**config.mk**
```make
export PLATFORM = ihp-sg13g2
export DESIGN_NAME = biquad8_zero_coeff_loader
export DESIGN_NICKNAME = d
export VERILOG_FILES = /design/src/rtl/biquad8_zero_coeff_loader.sv
export SDC_FILE = /design/constraint.sdc
export NUM_CORES = 1
export LEC_CHECK = 0
export BUFFER_PORTS_ARGS = -buffer_cell sg13g2_buf_4
export CAP_MARGIN = 5
export CORE_ASPECT_RATIO = 0.5
export CORE_MARGIN = 20
export CORE_UTILIZATION = 40
export DETAILED_ROUTE_END_ITERATION = 10
export PLACE_DENSITY = 0.76
export SYNTH_ARGS = -nofsm -noshare
export SYNTH_HDL_FRONTEND = slang
export SYNTH_SLANG_ARGS = --single-unit
```
**constraint.sdc**
```tcl
create_clock -name clk -period 1.2 [get_ports clk]
set_input_delay 0.06 -clock clk [delete_from_list [all_inputs] [get_ports clk]]
set_output_delay 0.06 -clock clk [all_outputs]
set_load 0.1 [all_outputs]
```
**src/rtl/biquad8_zero_coeff_loader.sv**
```systemverilog
// Coefficient-write initiator for a bank of biquad zero-section FIR stages:
// replays each accepted (b, a) pair as two serial writes and issues a shared update strobe on commit.
module biquad8_zero_coeff_loader #(
    parameter int NTARGET     = 4,
    parameter int SELBITS     = 2,
    parameter int GAP_CYCLES  = 0,
    parameter int AUTO_COMMIT = 0
) (
    input  logic                clk,
    input  logic                rst,
    input  logic [17:0]         b_i,
    input  logic [17:0]         a_i,
    input  logic [SELBITS-1:0]  sel_i,
    input  logic                valid_i,
    output logic                ready_o,
    input  logic                commit_i,
    output logic [17:0]         coeff_dat_o,
    output logic [NTARGET-1:0]  coeff_wr_o,
    output logic [NTARGET-1:0]  coeff_update_o,
    output logic [NTARGET-1:0]  dirty_o,
    output logic                busy_o,
    output logic                err_o
);

    localparam logic [2:0] ST_IDLE  = 3'd0;
    localparam logic [2:0] ST_WR_B  = 3'd1;
    localparam logic [2:0] ST_GAP_B = 3'd2;
    localparam logic [2:0] ST_WR_A  = 3'd3;
    localparam logic [2:0] ST_GAP_A = 3'd4;
    localparam logic [2:0] ST_UPD   = 3'd5;

    localparam bit         HAS_GAP  = (GAP_CYCLES != 0);
    localparam bit         AUTO     = (AUTO_COMMIT != 0);
    localparam logic [3:0] GAP_LAST = 4'(GAP_CYCLES - 1);

    // An out-of-range index decodes to all zeros, which suppresses strobes and dirty updates.
    function automatic logic [NTARGET-1:0] sel_decode(input logic [SELBITS-1:0] s);
        logic [NTARGET-1:0] r;
        for (int i = 0; i < NTARGET; i++) begin
            r[i] = (int'(s) == i);
        end
        return r;
    endfunction

    logic [2:0]         state_r, state_s, post_s;
    logic [3:0]         gap_cnt_r, gap_cnt_s;
    logic [17:0]        b_r, b_s, a_r, a_s;
    logic [SELBITS-1:0] sel_r, sel_s;
    logic [NTARGET-1:0] dirty_r, dirty_s;
    logic               pend_r, pend_s, accept_s;
    logic [17:0]        dat_r, dat_s;
    logic [NTARGET-1:0] wr_r, wr_s, upd_r, upd_s;
    logic               ready_r, ready_s, busy_r, busy_s, err_r, err_s;

    // Sequencer next-state, pair latch, dirty and commit-pending bookkeeping.
    always_comb begin
        accept_s  = valid_i & ready_r;
        state_s   = state_r;
        gap_cnt_s = gap_cnt_r;
        b_s       = b_r;
        a_s       = a_r;
        sel_s     = sel_r;
        dirty_s   = dirty_r;
        pend_s    = pend_r | commit_i;
        post_s    = (AUTO || pend_r) ? ST_UPD : ST_IDLE;
        case (state_r)
            ST_IDLE: begin
                if (accept_s) begin
                    state_s = ST_WR_B;
                    b_s     = b_i;
                    a_s     = a_i;
                    sel_s   = sel_i;
                end else if (pend_r) begin
                    state_s = ST_UPD;
                end else begin
                    state_s = ST_IDLE;
                end
            end
            ST_WR_B: begin
                if (HAS_GAP) begin
                    state_s   = ST_GAP_B;
                    gap_cnt_s = GAP_LAST;
                end else begin
                    state_s = ST_WR_A;
                    dirty_s = dirty_r | sel_decode(sel_r);
                end
            end
            ST_GAP_B: begin
                if (gap_cnt_r == 4'd0) begin
                    state_s = ST_WR_A;
                    dirty_s = dirty_r | sel_decode(sel_r);
                end else begin
                    gap_cnt_s = gap_cnt_r - 4'd1;
                end
            end
            ST_WR_A: begin
                if (HAS_GAP) begin
                    state_s   = ST_GAP_A;
                    gap_cnt_s = GAP_LAST;
                end else begin
                    state_s = post_s;
                end
            end
            ST_GAP_A: begin
                if (gap_cnt_r == 4'd0) begin
                    state_s = post_s;
                end else begin
                    gap_cnt_s = gap_cnt_r - 4'd1;
                end
            end
            ST_UPD: begin
                // A commit arriving during the update cycle starts a fresh request.
                state_s = ST_IDLE;
                dirty_s = '0;
                pend_s  = commit_i;
            end
            default: begin
                state_s = ST_IDLE;
            end
        endcase
    end

    // Output values for the upcoming cycle, derived from the next state so every port is a flop.
    always_comb begin
        wr_s  = '0;
        dat_s = 18'd0;
        upd_s = '0;
        err_s = 1'b0;
        case (state_s)
            ST_WR_B: begin
                wr_s  = sel_decode(sel_s);
                dat_s = (|sel_decode(sel_s)) ? b_s : 18'd0;
                err_s = ~(|sel_decode(sel_s));
            end
            ST_WR_A: begin
                wr_s  = sel_decode(sel_s);
                dat_s = (|sel_decode(sel_s)) ? a_s : 18'd0;
            end
            ST_UPD: begin
                upd_s = dirty_s;
            end
            default: begin
                wr_s = '0;
            end
        endcase
        ready_s = (state_s == ST_IDLE) && !pend_s;
        busy_s  = (state_s != ST_IDLE) || pend_s;
    end

    // State and output registers with synchronous reset.
    always_ff @(posedge clk) begin
        if (rst) begin
            state_r   <= ST_IDLE;
            gap_cnt_r <= 4'd0;
            b_r       <= 18'd0;
            a_r       <= 18'd0;
            sel_r     <= '0;
            dirty_r   <= '0;
            pend_r    <= 1'b0;
            dat_r     <= 18'd0;
            wr_r      <= '0;
            upd_r     <= '0;
            ready_r   <= 1'b0;
            busy_r    <= 1'b0;
            err_r     <= 1'b0;
        end else begin
            state_r   <= state_s;
            gap_cnt_r <= gap_cnt_s;
            b_r       <= b_s;
            a_r       <= a_s;
            sel_r     <= sel_s;
            dirty_r   <= dirty_s;
            pend_r    <= pend_s;
            dat_r     <= dat_s;
            wr_r      <= wr_s;
            upd_r     <= upd_s;
            ready_r   <= ready_s;
            busy_r    <= busy_s;
            err_r     <= err_s;
        end
    end

    assign ready_o        = ready_r;
    assign coeff_dat_o    = dat_r;
    assign coeff_wr_o     = wr_r;
    assign coeff_update_o = upd_r;
    assign dirty_o        = dirty_r;
    assign busy_o         = busy_r;
    assign err_o          = err_r;

endmodule
```
==> summary.md, run 1 <==
| Metric | Value |
|---|---|
| Top delay family on crit path | `simple AND/OR/NAND/NOR gates` |
| Routed via count | `2,555` |
| Buffers on Ports | `73` |
| Final setup skew | `0.00726 ns` |
| Fin. Hold Viols | `0` |
| CTS Buffer Depth | `2` |
| Biggest area consumer among synthesized cells | `dfrbpq_1` |
| Worst reg-to-reg setup slack | `0.07 ns` |
| Synth-to-Final Area Change | `61.6%` |
| Setup Viol. Count Final | `0` |
| Row Count | `20` |
| P_leak | `320 nW` |
| Slew Limit Headroom | `90.1%` |
| Reg2reg path depth | `6` |
| Final Util | `67.7%` |
| Startpoint Class | `register` |
| Clk root buf | `buf_8` |
| Nets | `523` |
| Hold Crit Class | `in -> reg` |
| Clock buffer count from CTS | `17` |
| Worst VDD drop | `10.4 mV` |
| Max-cap violations | `0` |
| Tmin final | `1.13 ns` |
| Post-synth top area share | `59.0%` |
| Cells after Synth | `275` |
| Power Density | `813 nW/µm²` |
| Average vias per placed instance | `5.17` |
| Vias in the first global route | `2,579` |
| Average wire per standard cell | `23.4 µm` |
| H-tree Lvls | `4` |
| Fillers | `521` |
| Synth Register Bits | `60` |
| Sequential area share after synthesis | `59.0%` |
| Top FF cell, synth | `dfrbpq_1` |
| Die Y | `119 µm` |
| First-pass GRT wire length | `17,800 µm` |
| Worst path slowest cell | `nand3b_1` |
| Most Frequent Cell on Critical Path | `buf_2` |
| Io pins | `75` |
| Antenna violations before repair | `0` |
| RePlAce Congestion | `0.479` |
| Clk Latency, worst-skew pair | `0.29 ns` |
| CP Capture Type | `register` |
| Pre-antenna DRT Iters | `4` |
| Hold path startpoint | `valid_i` |
| Critical Path RT | `1.36 ns` |
| Post-Route WL | `11,600 µm` |
| Final count of pins violating max slew | `0` |
| Gr usage total | `6.76%` |
| Synth cell count leaders | `dfrbpq_1 (60), nand2_1 (47), a21oi_1 (29)` |
| Total power | `0.00655 W` |
| Clk sinks | `60` |
| Max-fanout violation count | `1` |
| Failing checks | `fanout limit` |
| Count leader, synth | `dfrbpq_1` |
| Critical path class | `reg -> reg` |
| Hold path cells | `5` |
| GRT overflow | `0` |
| CP peak stage delay | `0.22 ns` |
| CTS tree | `done` |
| Ratio of cells with drive above 1 in the final layout | `22.3%` |
| Origin of the critical flop-to-flop path | `ready_o` |
| Initial Util | `41.9%` |
| Antenna-violating nets left | `0` |
| Critical Path AT | `1.29 ns` |
| Die area | `23,500 µm²` |
| Crit path cell chain | `nand3b_1 -> nor2_2 -> buf_2 -> buf_2 -> nand2_1 -> a21oi_1` |
| Starting DRC count in detailed routing | `145` |
| Pin count of the biggest net entering global routing | `17` |
| Buf/Inv on CP | `2` |
| Tap Cells | `0` |
| Final Cycle Share | `94.0%` |
| Worst Tran Pin Value | `0.248 ns` |
| Post-Syn Area | `4990 µm²` |
| Synth warn | `1` |
| Worst Path Max Fanout | `8` |
| Diodes inserted | `0` |
| Core Area | `11,900 µm²` |
| Dpl hpwl | `7620 µm` |
| Status | `finished with violations` |
| Clock transition time at the flip-flop clock pins of the worst setup and hold paths | `0.03 ns` |
| Fmax | `0.886 GHz` |
| WHS Endpoint | `ready_o` |
| Distinct cells, synth | `30` |
| R2r endpoint | `a_r[17]` |
| DRC | `0` |
| Chip Width | `198 µm` |
| Synth top area cells | `dfrbpq_1 (59%), nand2_1 (6.8%), a21o_1 (6.1%)` |
| Mean Syn Cell Area | `18.1 µm²` |
-- tightest hold or removal path, delay by kind of cell --
family / cells / cell delay [ns]
buf+inv: 1 / 0.07
simple gates: 1 / 0.04
compound gates: 3 / 0.23
-- cell usage in the layout, fill, tap and decap left out, types with 19 or more instances in the layout --
| cell | instances |
|---|---|
| a21oi_1 | 29 |
| dfrbpq_1 | 59 |
| dlygate4sd3_1 | 40 |
| nor2_1 | 19 |
| a21o_1 | 24 |
| and2_1 | 19 |
| buf_1 | 32 |
| buf_4 | 73 |
| nand2_1 | 47 |
| tiehi | 60 |
-- cells by family after synthesis --
family	count (synthesis)	synth area share, %
buffers and inverters	22	4.69
and+or+nand+nor	125	21.4
DFF	60	59.0
AOI/OAI and AO/OA	63	13.8
xor gates and xnor gates	3	0.873
other	2	0.291
-- how the worst max path moves through the flow --
stage	cells past startpoint	to	start
3_5_place_dp	5	coeff_dat_o[11]	ready_o
5_1_grt	6	coeff_wr_o[2]	ready_o
4_1_cts	5	coeff_update_o[1]	gap_cnt_r[0]
2_1_floorplan	5	coeff_dat_o[10]	ready_o
6_report	6	a_r[17]	ready_o
3_3_place_gp	5	coeff_dat_o[13]	ready_o
-- area by class of cell --
| cell class | instances | area, µm² | area share [%] |
|---|---|---|---|
| tie | 61 | 443 | 5.49 |
| multi-input combinational | 191 | 1800 | 22.3 |
| clock inverter | 4 | 21.8 | 0.270 |
| clock buffer | 28 | 829 | 10.3 |
| timing repair buffer | 146 | 2000 | 24.9 |
| sequential | 60 | 2940 | 36.5 |
| inverter | 4 | 21.8 | 0.270 |
-- state kept, by name, indices dropped and copies added (netlist names) --
name	count
a_r	18
coeff_dat_o	18
coeff_update_o	4
coeff_wr_o	4
dirty_o	4
gap_cnt_r	4
state_r	3
sel_r	2
busy_o	1
pend_r	1
ready_o	1
-- where the power goes --
part	switching, W	internal, W	total, W
Sequential	0.0000324	0.00283	0.00286
Combinational	0.000468	0.000330	0.000798
Clock	0.000784	0.00210	0.00289
-- repair_timing --
action / 4_1_cts / 5_1_grt
pin swaps: 1 / 2
hold buffers: 40 / 0
hold endpoints to repair: 42 / 0
gates resized for setup: 0 / 2
setup buffers: 2 / 5
setup endpoints to repair: 1 / 19
-- metal layers --
metal	track usage, %	wire length [µm]	up-vias
Metal2	19.7	7060	1145
Metal1	-	-	1334
Metal3	8.63	4070	74
Metal4	0.213	427	2
Metal5	0	13	-
-- metrics by stage --
stage | hold WS, ns | setup TNS, ns | cells | instance area, µm² | setup slack, ns
2_1_floorplan | 0.155 | 0 | 334 | 5420 | 0.0367
3_3_place_gp | 0.233 | 0 | 415 | 6480 | 0.0353
3_5_place_dp | 0.234 | 0 | 415 | 6480 | 0.00166
4_1_cts | 0.134 | 0 | 489 | 8010 | 0.0777
5_1_grt | 0.140 | -0.0132 | 494 | 8060 | -0.00609
6_report | 0.148 | 0 | 494 | 8060 | 0.0719
Note: power is estimated with default switching activity, not from simulation.
==> run 2, diff against run 1 <==
- CTS_BUF_LIST: unset -> sg13g2_buf_2 sg13g2_buf_4 sg13g2_buf_8
- TNS_END_PERCENT: unset -> 1
==> run 2 against run 1 <==
  * The flow still finishes with violations (fanout limit)
  * Clock power is 37% lower
  * Final area fell by 12%
  * Die area is the same
  * Via count down 12%
  * Flip-flop and latch count did not move
  * Critical path depth decreased by 1
  * Sequential share of layout area is 4.9 points higher
  * Wire length down 15%
  * Worst hold slack got worse by 0.14 ns
  * Critical path type unchanged
  * Largest cell class unchanged
  * Largest power group is now sequential cells
==> summary.md, run 2 (synthesis gave the netlist of run 1 again) <==
| Metric | Value |
|---|---|
| Post-route design area | `7100 µm²` |
| Max-cap violations | `0` |
| Dpl hpwl | `7620 µm` |
| Non-Filler Instances | `453` |
| Die Y | `119 µm` |
| Io pins | `75` |
| Tap Cells | `0` |
| Most Frequent Cell on Critical Path | `nand3b_1` |
| Antenna violations before repair | `0` |
| Worst Path Max Fanout | `7` |
| H-tree Lvls | `4` |
| Synth-to-Final Area Change | `42.4%` |
| Average wire per standard cell | `21.7 µm` |
| Startpoint Class | `register` |
| RePlAce Congestion | `0.479` |
| Buffers on Ports | `73` |
| Post-Route WL | `9820 µm` |
| Ratio of cells with drive above 1 in the final layout | `26.7%` |
| Max-fanout violation count | `1` |
| Nets | `482` |
| Tmin final | `1.09 ns` |
| Leading cell type in the layout, fill and taps excluded | `buf_4` |
| CP peak stage delay | `0.22 ns` |
| Row Count | `20` |
| Final count of pins violating max slew | `0` |
| Clock buffer count from CTS | `17` |
| Final setup skew | `0.00405 ns` |
| Failing checks | `fanout limit` |
| Slew Limit Headroom | `90.0%` |
| Initial Util | `41.9%` |
| Diodes inserted | `0` |
| Core Area | `11,900 µm²` |
| RSZ-0062 raised after global routing | `no` |
| Fmax | `0.917 GHz` |
| Clk sinks | `60` |
| Setup Viol. Count Final | `0` |
| Clk Latency, worst-skew pair | `0.22 ns` |
| Routed via count | `2,249` |
| Power Density | `758 nW/µm²` |
| Starting DRC count in detailed routing | `91` |
| Final Cycle Share | `90.9%` |
| Chip Width | `198 µm` |
| Total power | `0.00539 W` |
| Placed Instance Area | `6480 µm²` |
| Crit path cell chain | `nand3b_1 -> nor2_2 -> buf_2 -> nand3b_1 -> a21oi_1` |
| Final Util | `59.7%` |
| Buf/Inv on CP | `1` |
| Vias in the first global route | `2,339` |
| Hold Crit Class | `in -> reg` |
| Antenna-violating nets left | `0` |
| Setup TNS | `0 ns` |
| CTS Buffer Depth | `2` |
| CP Capture Type | `register` |
| GRT overflow | `0` |
| Placed cells | `415` |
| Die area | `23,500 µm²` |
| Critical Path RT | `1.29 ns` |
| Worst Tran Pin Value | `0.251 ns` |
| First-pass GRT wire length | `15,400 µm` |
| Fillers | `604` |
| Average vias per placed instance | `4.96` |
| Gr usage total | `5.89%` |
| Critical Path AT | `1.19 ns` |
| CTS tree | `done` |
| Most frequent cells in the layout | `buf_4 (74), tiehi (60), dfrbpq_1 (59), nand2_1 (47), a21oi_1 (29)` |
| Status | `finished with violations` |
| Fin. Hold Viols | `0` |
| Top delay family on crit path | `simple AND/OR/NAND/NOR gates` |
| Worst VDD drop | `11.5 mV` |
| Worst path slowest cell | `nand3b_1` |
| DRC | `0` |
| Clk root buf | `buf_8` |
| Critical path class | `reg -> reg` |
| Pre-antenna DRT Iters | `4` |
| P_leak | `352 nW` |
| Clock transition time at the flip-flop clock pins of the worst setup and hold paths | `0.03 ns` |
| Pin count of the biggest net entering global routing | `17` |
## run 2: timing repair
| item | CTS | global route |
|---|---|---|
| pin swaps | 1 | 2 |
| endpoints found under the hold margin | 1 | 2 |
| hold buffers | 1 | 2 |
| setup buffers | 2 | 1 |
| gates resized for setup | 0 | 3 |
| cloned | 0 | 0 |
| setup endpoints to repair | 7 | 13 |
## run 2: per-layer routing
metal	wire length (µm)	vias to the layer above	GRT usage [%]
Metal2	5970	968	16.1
Metal4	107	0	0
Metal3	3740	24	8.47
Metal5	0	-	0
Metal1	-	1257	-
## run 2: per-stage QoR
| step | setup WS [ns] | hold slack [ns] |
|---|---|---|
| 6_report | 0.109 | 0.00859 |
| 3_5_place_dp | 0.00166 | 0.234 |
| 4_1_cts | 0.0528 | 0.000769 |
| 3_3_place_gp | 0.0353 | 0.233 |
| 2_1_floorplan | 0.0367 | 0.155 |
| 5_1_grt | 0.00460 | 0.00305 |
## run 2: path summary, 6_finish.rpt
| kind | end | slack [ns] | startpoint | depth (start not counted) |
|---|---|---|---|---|
| hold reg to reg | a_r[1] | 0.30 | a_r[1] | 2 |
| hold / removal | a_r[5] | 0.009 | a_i[5] | 3 |
| setup / recovery | coeff_wr_o[1] | 0.11 | ready_o | 5 |
| setup reg to reg | coeff_wr_o[1] | 0.11 | ready_o | 5 |
## run 2: area by class of cell
cell class	instances	area [µm²]	share of cell area [%]
clock inverter	4	21.8	0.307
multi-input combinational	191	1800	25.3
timing repair buffer	105	1380	19.4
tie	61	443	6.23
inverter	4	21.8	0.307
clock buffer	28	501	7.05
sequential	60	2940	41.4
## run 2: worst register-to-register path, delay by kind of cell, from the launching register on
kind	cells	stage delay, ns
and+or+nand+nor	3	0.53
DFF	1	0.20
buffers and inverters	1	0.15
AOI/OAI and AO/OA	1	0.08
## run 2: where the power goes
| group | internal, W | switching (W) | total, W |
|---|---|---|---|
| combinational | 0.000264 | 0.000443 | 0.000707 |
| clock | 0.00121 | 0.000606 | 0.00182 |
| sequential | 0.00283 | 0.0000307 | 0.00286 |
==> run 3, diff against run 2 <==
- CORE_ASPECT_RATIO: 0.5 -> 0.9
==> run 3 against run 2 <==
  * The run still ends with fanout limit unresolved
  * Register-to-register slack barely moved
  * Via count grew 8.2%
  * Critical path type unchanged
  * Combinational power rose by 8.5%
  * Sequential power hardly changed
  * Final area grew 7.6%
  * Power rose by 0.61%
  * Global-route usage increased by 0.43 points
  * Die area decreased by 2.2%
  * Fmax grew 1.2%
  * Flip-flop and latch count unchanged
  * Critical path depth unchanged
  * Non-clock buffer count is 35 higher
==> summary.md, run 3 (synthesis gave the netlist of run 1 again) <==
| Metric | Value |
|---|---|
| Power Density | `709 nW/µm²` |
| Origin of the critical flop-to-flop path | `gap_cnt_r[0]` |
| Reg area | `2940 µm²` |
| Pin count of the biggest net entering global routing | `17` |
| Final setup skew | `0.00633 ns` |
| First-pass GRT wire length | `16,100 µm` |
| Clk root buf | `buf_4` |
| Hold path startpoint | `valid_i` |
| Failing checks | `fanout limit` |
| CP Capture Type | `register` |
| Antenna violations before repair | `0` |
| Hold path cells | `5` |
| Starting DRC count in detailed routing | `137` |
| Die Y | `146 µm` |
| Final count of pins violating max slew | `0` |
| Post-route design area | `7640 µm²` |
| Critical Path AT | `1.27 ns` |
| Nets | `517` |
| Worst Path Max Fanout | `6` |
| Worst Tran Pin Value | `0.218 ns` |
| H-tree Lvls | `4` |
| Max-fanout violation count | `1` |
| Fmax | `0.927 GHz` |
| Startpoint Class | `register` |
| Multi-input logic area | `1800 µm²` |
| Pre-antenna DRT Iters | `4` |
| Switching Power | `0.00108 W` |
| Final Cycle Share | `89.9%` |
| Worst reg-to-reg setup slack | `0.12 ns` |
| Setup TNS | `0 ns` |
| DRC | `0` |
| Total power | `0.00542 W` |
| Switching share of power | `20.0%` |
| Die area | `23,000 µm²` |
| Power share of the clock group | `33.0%` |
| Hold Crit Class | `in -> reg` |
| Critical path class | `reg -> reg` |
| Initial Util | `41.7%` |
| Vias in the first global route | `2,484` |
| Clock buffer count from CTS | `17` |
| Antenna-violating nets left | `0` |
| Clk sinks | `60` |
| Clock transition time at the flip-flop clock pins of the worst setup and hold paths | `0.03 ns` |
| Critical Path RT | `1.39 ns` |
| Combinational power share | `14.1%` |
| Synth-to-Final Area Change | `53.2%` |
| Diodes inserted | `0` |
| Fin. Hold Viols | `0` |
| Fillers | `571` |
| Int Power | `0.00434 W` |
| Tmin final | `1.08 ns` |
| Reg2reg path depth | `5` |
| Clk Latency, worst-skew pair | `0.33 ns` |
| Most frequent cells in the layout | `buf_4 (75), tiehi (60), dfrbpq_1 (59), nand2_1 (47), dlygate4sd3_1 (40)` |
| Status | `finished with violations` |
| CTS tree | `done` |
| WHS Endpoint | `ready_o` |
| CP startpoint | `gap_cnt_r[0]` |
| Io pins | `75` |
| Post-Route WL | `10,600 µm` |
| GRT overflow | `0` |
| Setup ws final | `0.121 ns` |
| Core Area | `12,000 µm²` |
| Max-cap violations | `0` |
| Slew Limit Headroom | `91.3%` |
| Sequential power share | `52.9%` |
| Average vias per placed instance | `4.99` |
| Placed Instance Area | `6450 µm²` |
| Leading cell type in the layout, fill and taps excluded | `buf_4` |
| Tap Cells | `0` |
| Setup Viol. Count Final | `0` |
| Routed via count | `2,434` |
| Dpl hpwl | `7690 µm` |
| RSZ-0062 raised after global routing | `no` |
| Buffers on Ports | `73` |
| Ratio of cells with drive above 1 in the final layout | `23.2%` |
| Final Hold Slack | `0.119 ns` |
| Gr usage total | `6.32%` |
| Average wire per standard cell | `21.7 µm` |
| Row Count | `27` |
| Chip Width | `158 µm` |
| CTS Buffer Depth | `2` |
| Worst VDD drop | `12.8 mV` |
| RePlAce Congestion | `0.506` |
| R2r endpoint | `coeff_update_o[3]` |
| P_leak | `336 nW` |
| Setup WS pre-CTS | `0.0351 ns` |
-- run 3: changes by cell type in the layout (fill, tap and decap cells not counted) --
cell and change:
buf_8 -3, buf_1 +6, dlygate4sd3_1 +37, buf_4 +1, buf_2 -6
-- run 3: through the flow --
step | utilization (%) | instances
6_report | 63.9 | 488
3_5_place_dp | 53.9 | 414
3_3_place_gp | 53.9 | 414
4_1_cts | 63.7 | 486
2_1_floorplan | - | 334
5_1_grt | 63.9 | 488
-- run 3: worst max path at each step --
| stage | end | slack, ns | depth (start not counted) |
|---|---|---|---|
| 2_1_floorplan | coeff_dat_o[10] | 0.04 | 5 |
| 3_3_place_gp | coeff_update_o[3] | 0.03 | 6 |
| 3_5_place_dp | coeff_update_o[2] | 0.04 | 6 |
| 4_1_cts | coeff_update_o[3] | 0.02 | 6 |
| 5_1_grt | coeff_dat_o[11] | 0.02 | 6 |
| 6_report | coeff_update_o[3] | 0.12 | 5 |
-- run 3: critical path, cell delays in order, from the launching register on --
cell and delay, ns:
dfrbpq_1 0.21, or4_1 0.31, nor3_1 0.13, a221oi_1 0.06, buf_2 0.13, nor3_1 0.11
-- run 3: final cells by class --
class	count	area share, %
clock inverter	4	0.285
multi-input combinational	191	23.5
inverter	4	0.285
sequential	60	38.5
tie	61	5.80
timing repair buffer	140	25.2
clock buffer	28	6.44
-- run 3: routing by layer --
| metal | global-route usage, % | up-vias | wire length, µm |
|---|---|---|---|
| Metal4 | 0 | 0 | 217 |
| Metal5 | 0 | - | 0 |
| Metal3 | 9.63 | 46 | 4520 |
| Metal2 | 16.3 | 1068 | 5840 |
| Metal1 | - | 1320 | - |
-- run 3: what timing repair did --
action,CTS,global route
resized for setup,0,1
endpoints found under the hold margin,45,0
setup buffers,0,2
setup endpoints to repair,0,8
hold buffers,40,0
-- run 3: power by group through the flow --
| stage | Combinational, W | Sequential [W] | Clock [W] |
|---|---|---|---|
| floorplan | 0.000335 | 0.00303 | 0 |
| global placement | 0.000656 | 0.00289 | 0 |
| detailed placement | 0.000662 | 0.00289 | 0 |
| CTS | 0.000748 | 0.00287 | 0.00182 |
| global route | 0.000825 | 0.00287 | 0.00190 |
| finish | 0.000767 | 0.00287 | 0.00179 |
